===== src/rtl/cpu_pkg.sv =====
// Shared constants for the accumulator CPU: widths, opcodes and controller state encodings.
package cpu_pkg;
    localparam int DATA_W = 8;
    localparam int ADDR_W = 5;

    localparam logic [2:0] OP_IN   = 3'b011;
    localparam logic [2:0] OP_OUT  = 3'b100;
    localparam logic [2:0] OP_DEC  = 3'b101;
    localparam logic [2:0] OP_JNZ  = 3'b110;
    localparam logic [2:0] OP_HALT = 3'b111;

    localparam logic [1:0] ST_FETCH  = 2'd0;
    localparam logic [1:0] ST_DECODE = 2'd1;
    localparam logic [1:0] ST_EXEC   = 2'd2;
    localparam logic [1:0] ST_HALT   = 2'd3;

    function automatic logic [2:0] opcode_of(input logic [DATA_W-1:0] instr);
        return instr[7:5];
    endfunction
endpackage


===== src/rtl/datapath_if.sv =====
// Controller <-> datapath link: control strobes one way, IR and A-nonzero flag back.
interface datapath_if;
    import cpu_pkg::*;

    logic              ir_load;
    logic              pc_load;
    logic              jnz_mux;
    logic              inmux;
    logic              a_load;
    logic              halt;
    logic [DATA_W-1:0] ir;
    logic              an_0;

    modport master (
        output ir_load, pc_load, jnz_mux, inmux, a_load, halt,
        input  ir, an_0
    );

    modport slave (
        input  ir_load, pc_load, jnz_mux, inmux, a_load, halt,
        output ir, an_0
    );
endinterface


===== src/rtl/prog_mem.sv =====
// Program memory: asynchronous read port (instruction fetch), synchronous write port (loader).
module prog_mem
    import cpu_pkg::*;
#(
    parameter int DW = DATA_W,
    parameter int AW = ADDR_W
) (
    input  logic          clk,
    input  logic          we,
    input  logic [AW-1:0] waddr,
    input  logic [DW-1:0] wdata,
    input  logic [AW-1:0] raddr,
    output logic [DW-1:0] rdata
);
    logic [DW-1:0] mem_reg [2**AW];

    // Read is combinational, so a same-cycle write is only visible after the edge.
    assign rdata = mem_reg[raddr];

    always_ff @(posedge clk) begin
        if (we) begin
            mem_reg[waddr] <= wdata;
        end
    end
endmodule


===== src/rtl/datapath.sv =====
// Accumulator CPU datapath: PC, IR, A, sticky halt flag and program memory, obeying controller strobes.
module datapath
    import cpu_pkg::*;
(
    input  logic              clock,
    input  logic              clear,
    datapath_if.slave         ctrl,
    input  logic [DATA_W-1:0] in_data,
    input  logic              prog_we,
    input  logic [ADDR_W-1:0] prog_addr,
    input  logic [DATA_W-1:0] prog_data,
    output logic [DATA_W-1:0] out_data,
    output logic [ADDR_W-1:0] pc,
    output logic              halted
);
    logic [ADDR_W-1:0] pc_reg, pc_next;
    logic [DATA_W-1:0] ir_reg, ir_next;
    logic [DATA_W-1:0] a_reg, a_next;
    logic              halted_reg, halted_next;
    logic [DATA_W-1:0] mem_rdata;
    logic              mem_we;

    // A write in the same cycle as clear is dropped.
    assign mem_we = prog_we & ~clear;

    prog_mem #(
        .DW (DATA_W),
        .AW (ADDR_W)
    ) u_prog_mem (
        .clk   (clock),
        .we    (mem_we),
        .waddr (prog_addr),
        .wdata (prog_data),
        .raddr (pc_reg),
        .rdata (mem_rdata)
    );

    always_comb begin
        pc_next     = pc_reg;
        ir_next     = ir_reg;
        a_next      = a_reg;
        halted_next = halted_reg | ctrl.halt;
        if (!halted_reg) begin
            if (ctrl.pc_load) begin
                pc_next = ctrl.jnz_mux ? ir_reg[ADDR_W-1:0] : pc_reg + ADDR_W'(1);
            end
            if (ctrl.ir_load) begin
                ir_next = mem_rdata;
            end
            if (ctrl.a_load) begin
                a_next = ctrl.inmux ? in_data : a_reg - DATA_W'(1);
            end
        end
    end

    always_ff @(posedge clock) begin
        if (clear) begin
            pc_reg     <= '0;
            ir_reg     <= '0;
            a_reg      <= '0;
            halted_reg <= 1'b0;
        end else begin
            pc_reg     <= pc_next;
            ir_reg     <= ir_next;
            a_reg      <= a_next;
            halted_reg <= halted_next;
        end
    end

    assign ctrl.ir   = ir_reg;
    assign ctrl.an_0 = |a_reg;
    assign out_data  = a_reg;
    assign pc        = pc_reg;
    assign halted    = halted_reg;
endmodule


===== src/flat_wrapper.sv =====
// flat-port wrapper written by rule: the top's interface ports become plain ports
module datapath_flat import cpu_pkg::*;
  (clock, clear, in_data, prog_we, prog_addr, prog_data, out_data, pc, halted, ctrl_ir_load, ctrl_pc_load, ctrl_jnz_mux, ctrl_inmux, ctrl_a_load, ctrl_halt, ctrl_ir, ctrl_an_0);
  datapath_if ctrl_i ();
  input  logic clock;
  input  logic clear;
  input  logic [DATA_W-1:0] in_data;
  input  logic prog_we;
  input  logic [ADDR_W-1:0] prog_addr;
  input  logic [DATA_W-1:0] prog_data;
  output logic [DATA_W-1:0] out_data;
  output logic [ADDR_W-1:0] pc;
  output logic halted;
  input wire logic [$bits(ctrl_i.ir_load)-1:0] ctrl_ir_load;
  input wire logic [$bits(ctrl_i.pc_load)-1:0] ctrl_pc_load;
  input wire logic [$bits(ctrl_i.jnz_mux)-1:0] ctrl_jnz_mux;
  input wire logic [$bits(ctrl_i.inmux)-1:0] ctrl_inmux;
  input wire logic [$bits(ctrl_i.a_load)-1:0] ctrl_a_load;
  input wire logic [$bits(ctrl_i.halt)-1:0] ctrl_halt;
  output wire logic [$bits(ctrl_i.ir)-1:0] ctrl_ir;
  output wire logic [$bits(ctrl_i.an_0)-1:0] ctrl_an_0;
  assign ctrl_i.ir_load = ctrl_ir_load;
  assign ctrl_i.pc_load = ctrl_pc_load;
  assign ctrl_i.jnz_mux = ctrl_jnz_mux;
  assign ctrl_i.inmux = ctrl_inmux;
  assign ctrl_i.a_load = ctrl_a_load;
  assign ctrl_i.halt = ctrl_halt;
  assign ctrl_ir = ctrl_i.ir;
  assign ctrl_an_0 = ctrl_i.an_0;
  datapath u_core (.clock(clock), .clear(clear), .ctrl(ctrl_i), .in_data(in_data), .prog_we(prog_we), .prog_addr(prog_addr), .prog_data(prog_data), .out_data(out_data), .pc(pc), .halted(halted));
endmodule

===== config.mk =====
export PLATFORM = ihp-sg13g2
export DESIGN_NAME = datapath_flat
export DESIGN_NICKNAME = d
export VERILOG_FILES = /design/src/rtl/cpu_pkg.sv /design/src/rtl/datapath_if.sv /design/src/rtl/prog_mem.sv /design/src/rtl/datapath.sv /design/src/flat_wrapper.sv
export SDC_FILE = /design/constraint.sdc
export NUM_CORES = 1
export LEC_CHECK = 0
export BUFFER_PORTS_ARGS = -buffer_cell sg13g2_buf_2
export CORE_MARGIN = 20
export CORE_UTILIZATION = 35
export DETAILED_ROUTE_END_ITERATION = 8
export PLACE_DENSITY = 0.52
export SLEW_MARGIN = 10
export SYNTH_ARGS = -nofsm -noshare
export SYNTH_HDL_FRONTEND = slang
export SYNTH_HIERARCHICAL = 1
export SYNTH_SLANG_ARGS = --single-unit

===== constraint.sdc =====
create_clock -name clock -period 3.53 [get_ports clock]
set_input_delay 0.8825 -clock clock [delete_from_list [all_inputs] [get_ports clock]]
set_output_delay 0.8825 -clock clock [all_outputs]
set_load 0.005 [all_outputs]

==> results.md, run 1 <==
- RePlAce Congestion: 0.463
- Post-Synthesis Mean Instance Area: 24.5 um^2
- Pwr per Cell Area: 291 nW/um^2
- Drt drc: 0
- Drt via density: 5.93
- Vias: 8193
- Pins over their fanout limit: 0
- Total gr overflow: 0
- Syn Inst Count: 1025
- Setup TNS: 0 ns
- Peak VDD IR: 5010 uV
- Crit-path cells: buf_2 > nor2b_1 > nand3b_1 > nor2_1 > mux2_1
- Area grow syn2layout: 13.5%
- DRT Pass-1 Iters: 5
- HPWL after detailed placement: 34500 um
- Post-CTS Setup Bufs: 0
- Die Wd: 308 um
- Synthesized cell area: 25100 um^2
- Rows: 70
- Yosys warns: 5
- Fmax: 0.434 GHz
- Slowest CP cell: nor2_1
- Initial antenna violation count: 0
- Final worst slack: 1.23 ns
- Antenna cells: 0
- CP Capture Type: register
- First-pass GRT wire length: 69100 um
- Final net count: 1407
- Slew HR: 0.707
- Distinct cells, synth: 34
- Fin Clk Skew: 0.00803 ns
- Initial Util: 0.355
- Wire per inst: 34.0 um
- DP Worst Slack: 0.896 ns
- H-tree depth: 3
- Clock buffer count from CTS: 44
- Largest net degree at the start of global routing: 9
- Final Max Slew Viols: 0
- Commonest non-fill, non-tap cell in the layout: mux2_1
- Pleak: 2800 nW
- CORE AREA: 70700 um^2
- RSZ-0062 raised after global routing: false
- CP Max Fanout: 8
- Hold buffer count at CTS: 0
- Antenna Nets Post-Route: 0
- Max reg flops: 256
- Number of global-route vias before repair: 9120
- Status: finished clean
- Tcrit/Tclk final: 0.652
- Worst Tran Pin Value: 0.734 ns
- Sequential fraction of the synthesis area: 0.543
- Worst Setup Start Kind: input pin
- CTS tree: done
- Most frequent cells in the layout: mux2_1 (306), dfrbpq_1 (278), tiehi (278)
- Root buffer cell: buf_8
- Tot GR Track Use: 0.0649
- Yosys reg bits: 278
- HP Class: reg2reg
- Minimum clock period: 2.30 ns
- Clock Latency Late Sink: 0.31 ns
- Clock Tree Buf Depth: 3
- Total I/O pin count: 53
- Tap Count: 0
- Ys flop type: dfrbpq_1
- Count of final setup violators: 0
- CP required: 3.71 ns
- Max incr delay on CP: 0.61 ns
- Ratio of cells with drive above 1 in the final layout: 0.0905
- Max Cap Viol: 0
- 1st-iter DRT viols: 273
- Worst path arrival time: 2.49 ns
- Critical path class: in2reg
- # resized after CTS: 0
- I/O Buffers: 52
- Die Area: 94700 um^2
- Clock Pin Slew Worst Setup and Hold Paths: 0.02 ns
- Die H: 308 um
- Post-Route WL: 46900 um
- Clk sinks: 278
- Final Hold Fails: 0
==> report_power, final <==
group / switching (W) / internal [W]
clock: 0.000955 / 0.00183
combinational: 0.000250 / 0.000333
sequential: 0.000135 / 0.00480
total: 0.00134 / 0.00696
==> layer usage <==
metal | global-route usage | wire length (um) | vias to the layer above
Metal3 | 0.118 | 23500 | 69
Metal2 | 0.144 | 23000 | 3767
Metal1 | - | - | 4357
Metal4 | 0 | 370 | 0
Metal5 | 0 | 0 | -
==> worst max-delay path: cells and delay by family <==
family,cells,cell delay (ns)
multiplexers,1,0.27
buffers and inverters,1,0.05
AND/OR/NAND/NOR,3,1.27
==> cells by family (layout without fill, tap and decap cells) <==
kind of cell	after synthesis	after routing	share of synthesized area
AOI/OAI and AO/OA	72	72	0.0281
buffers and inverters	108	188	0.0692
DFF	278	278	0.543
muxes	344	344	0.279
other	2	278	0.000579
and+or+nand+nor	221	221	0.0803
==> area by class of cell <==
cell class	count	area, um^2
fillers	4228	42300
flip-flops and latches	278	13600
multi-input cells	637	9720
clock buffers	49	2030
tie cells	278	2020
repair buffers	134	1070
inverters	4	21.8
clock inverters	1	7.26
==> synth_stat cells (5+ instances only) <==
cell | n | share of area
mux2_1 | 306 | 0.22
nor2_2 | 8 | 0.0035
buf_2 | 10 | 0.0036
a22oi_1 | 26 | 0.011
buf_16 | 7 | 0.013
nand2_1 | 36 | 0.010
o21ai_1 | 18 | 0.0065
nor3_1 | 5 | 0.0018
and2_1 | 12 | 0.0043
nor2b_1 | 13 | 0.0047
and3_1 | 9 | 0.0046
nor4_1 | 14 | 0.0061
nand2b_1 | 27 | 0.0098
buf_1 | 39 | 0.011
and4_1 | 6 | 0.0035
dfrbpq_1 | 278 | 0.54
nand3_1 | 13 | 0.0047
buf_4 | 12 | 0.0069
mux4_1 | 38 | 0.058
a21oi_1 | 27 | 0.0098
buf_8 | 36 | 0.034
nor2_1 | 57 | 0.016
==> path summary, 6_finish.rpt <==
check | start | to | slack [ns] | depth (start not counted)
worst max register to register | u_core/pc[2] | u_core/ctrl.ir[1] | 1.30 | 8
worst min-delay path | u_core/ctrl.ir[7] | u_core/ctrl.ir[7] | 0.30 | 2
worst min register to register | u_core/ctrl.ir[7] | u_core/ctrl.ir[7] | 0.30 | 2
worst max-delay path | prog_we | u_core/u_prog_mem/mem_reg[18][1] | 1.23 | 5
==> per-stage QoR <==
stage | total power (W) | area [um^2] | hold WS (ns) | instances | util
6_report | 0.00830 | 28500 | 0.300 | 1381 | 0.403
5_1_grt | 0.00854 | 28500 | 0.321 | 1381 | 0.403
4_1_cts | 0.00835 | 28500 | 0.300 | 1381 | 0.403
3_5_place_dp | 0.00555 | 26500 | 0.292 | 1331 | 0.374
3_3_place_gp | 0.00554 | 26500 | 0.294 | 1331 | 0.374
2_1_floorplan | 0.00537 | 27100 | 0.279 | 1301 | -
Power figures use the tool's default switching activity.
==> run 2: changes to the inputs <==
--- a/config.mk
+++ b/config.mk
@@ -9,7 +9,7 @@
 export CORE_MARGIN = 20
 export CORE_UTILIZATION = 35
 export DETAILED_ROUTE_END_ITERATION = 8
-export PLACE_DENSITY = 0.52
+export PLACE_DENSITY = 0.54
 export SLEW_MARGIN = 10
 export SYNTH_ARGS = -nofsm -noshare
 export SYNTH_HDL_FRONTEND = slang
==> constraint.sdc (replaced) <==
create_clock -name clock -period 2.09 [get_ports clock]
set_input_delay 0.5225 -clock clock [delete_from_list [all_inputs] [get_ports clock]]
set_output_delay 0.5225 -clock clock [all_outputs]
set_load 0.005 [all_outputs]
==> run 2 against run 1 <==
Net effect: combinational power is 70% higher; clock-buffer cell count unchanged; first-iteration DRC count fell by 13%; global-route usage about the same; clock power is 68% higher; non-clock buffer count is 34 higher; die area did not move; critical endpoint is now u_core/ctrl.ir[6]; sequential power rose by 69%; cell count grew 2.5%; largest cell class unchanged; total power up 69%.
==> results.md, run 2 (synthesis gave the netlist of run 1 again) <==
- DRT Pass-1 Iters: 4
- CP Max Fanout: 8
- HPWL after detailed placement: 34600 um
- Critical path class: reg2reg
- Worst Setup Start Kind: register
- Tap Count: 0
- Status: finished clean
- Minimum clock period: 1.74 ns
- Post-Route WL: 46200 um
- CORE AREA: 70700 um^2
- Final Max Slew Viols: 0
- Initial Util: 0.355
- Final net count: 1441
- Antenna cells: 0
- RePlAce Congestion: 0.464
- Die Area: 94700 um^2
- Commonest non-fill, non-tap cell in the layout: mux2_1
- Rows: 70
- Wire per inst: 32.7 um
- Max Cap Viol: 0
- Top cell by count, worst path: buf_1
- Final worst slack: 0.347 ns
- Metal4 WL: 386 um
- Ratio of cells with drive above 1 in the final layout: 0.114
- Root buffer cell: buf_8
- Die H: 308 um
- Fin Clk Skew: 0.00648 ns
- I/O Buffers: 52
- Worst path arrival time: 1.92 ns
- Hold buffer count at CTS: 0
- Pleak: 2790 nW
- Crit path buf inv count: 3
- Worst Tran Pin Value: 0.446 ns
- Drt drc: 0
- Largest net degree at the start of global routing: 9
- Slowest CP cell: nor4_1
- First-pass GRT wire length: 69500 um
- Number of global-route vias before repair: 9391
- CTS tree: done
- Delay-heaviest family, CP: simple AND/OR/NAND/NOR gates
- Post-CTS Setup Bufs: 0
- Clock Tree Buf Depth: 3
- Total gr overflow: 0
- Placed cell count: 1365
- DP Worst Slack: 0.236 ns
- Combinational Power Share: 0.071
- Placed cell areas: 26800 um^2
- Fin cells: 1415
- Final Hold Fails: 0
- Fmax: 0.574 GHz
- Most frequent cells in the layout: mux2_1 (306), dfrbpq_1 (278), tiehi (278)
- CP required: 2.27 ns
- Tcrit/Tclk final: 0.834
- NetSw: 0.00225 W
- Antenna Nets Post-Route: 0
- Clock Pin Slew Worst Setup and Hold Paths: 0.03 ns
- H-tree depth: 3
- Routed Metal3 length: 23300 um
- CP Capture Type: register
- # resized after CTS: 0
- Peak VDD IR: 9620 uV
- Seq pwr share: 0.595
- Crit-path cells: buf_1 > buf_2 > buf_1 > and2_1 > o21ai_1 > nor4_1 > or4_1 > nand2_1 > a21oi_1
- Clock buffer count from CTS: 44
- 1st-iter DRT viols: 238
- Die Wd: 308 um
- Initial antenna violation count: 0
- Clock Latency Late Sink: 0.31 ns
- Max reg flops: 256
- Vias: 8280
- Pwr per Cell Area: 486 nW/um^2
- RSZ-0062 raised after global routing: false
- Max incr delay on CP: 0.33 ns
- WL Metal2: 22500 um
- Clk sinks: 278
- Setup TNS: 0 ns
- HP Class: reg2reg
- Pins over their fanout limit: 0
- Drt via density: 5.85
- Total I/O pin count: 53
- Sw frac: 0.161
- Count of final setup violators: 0
- Slew HR: 0.822
- WHS: 0.297 ns
- Area grow syn2layout: 15.0%
- Clk pwr share: 0.335
- Fin area: 28900 um^2
- Int Pwr: 0.0118 W
- Tot GR Track Use: 0.0647
==> run 2: power by group through the flow <==
stage          clock, W  sequential (W)  combinational [W]
6_report        0.00469         0.00833           0.000989
3_5_place_dp          0         0.00840           0.000981
4_1_cts         0.00476         0.00834           0.000993
2_1_floorplan         0         0.00830           0.000777
5_1_grt         0.00495         0.00839            0.00110
3_3_place_gp          0         0.00839           0.000974
==> run 2: stage by stage <==
step / power, W / utilization
floorplan: 0.00908 / -
global placement: 0.00936 / 0.379
detailed placement: 0.00938 / 0.379
CTS: 0.0141 / 0.408
global route: 0.0144 / 0.408
finish: 0.0140 / 0.408
==> run 2: path summary, 6_finish.rpt <==
path / start / end / slack [ns] / cells after the start
worst min-delay path: u_core/ctrl.ir[5] / u_core/ctrl.ir[5] / 0.30 / 2
worst min register to register: u_core/ctrl.ir[5] / u_core/ctrl.ir[5] / 0.30 / 2
worst max-delay path: u_core/pc[3] / u_core/ctrl.ir[6] / 0.35 / 9
worst max register to register: u_core/pc[3] / u_core/ctrl.ir[6] / 0.35 / 9
==> run 2: worst min-delay path: cells and delay by family, from the launching register on <==
kind	cells	cell delay, ns
flip-flops	1	0.17
AND/OR/NAND/NOR	1	0.04
AO/OA/AOI/OAI	1	0.05
==> run 2: cell type report <==
type	instances	area (um^2)
Multi-Input combinational cell	637	9720
Clock buffer	49	2030
Inverter	4	21.8
Sequential cell	278	13600
Fill cell	4183	41900
Clock inverter	1	7.26
Tie cell	278	2020
Timing Repair Buffer	168	1440
==> run 2: metal layers <==
layer,global-route usage,up-vias,part of all wire
Metal1,-,4409,-
Metal2,0.142,3805,0.49
Metal3,0.119,66,0.50
Metal4,0.0000905,0,0.0083
Metal5,0,-,0
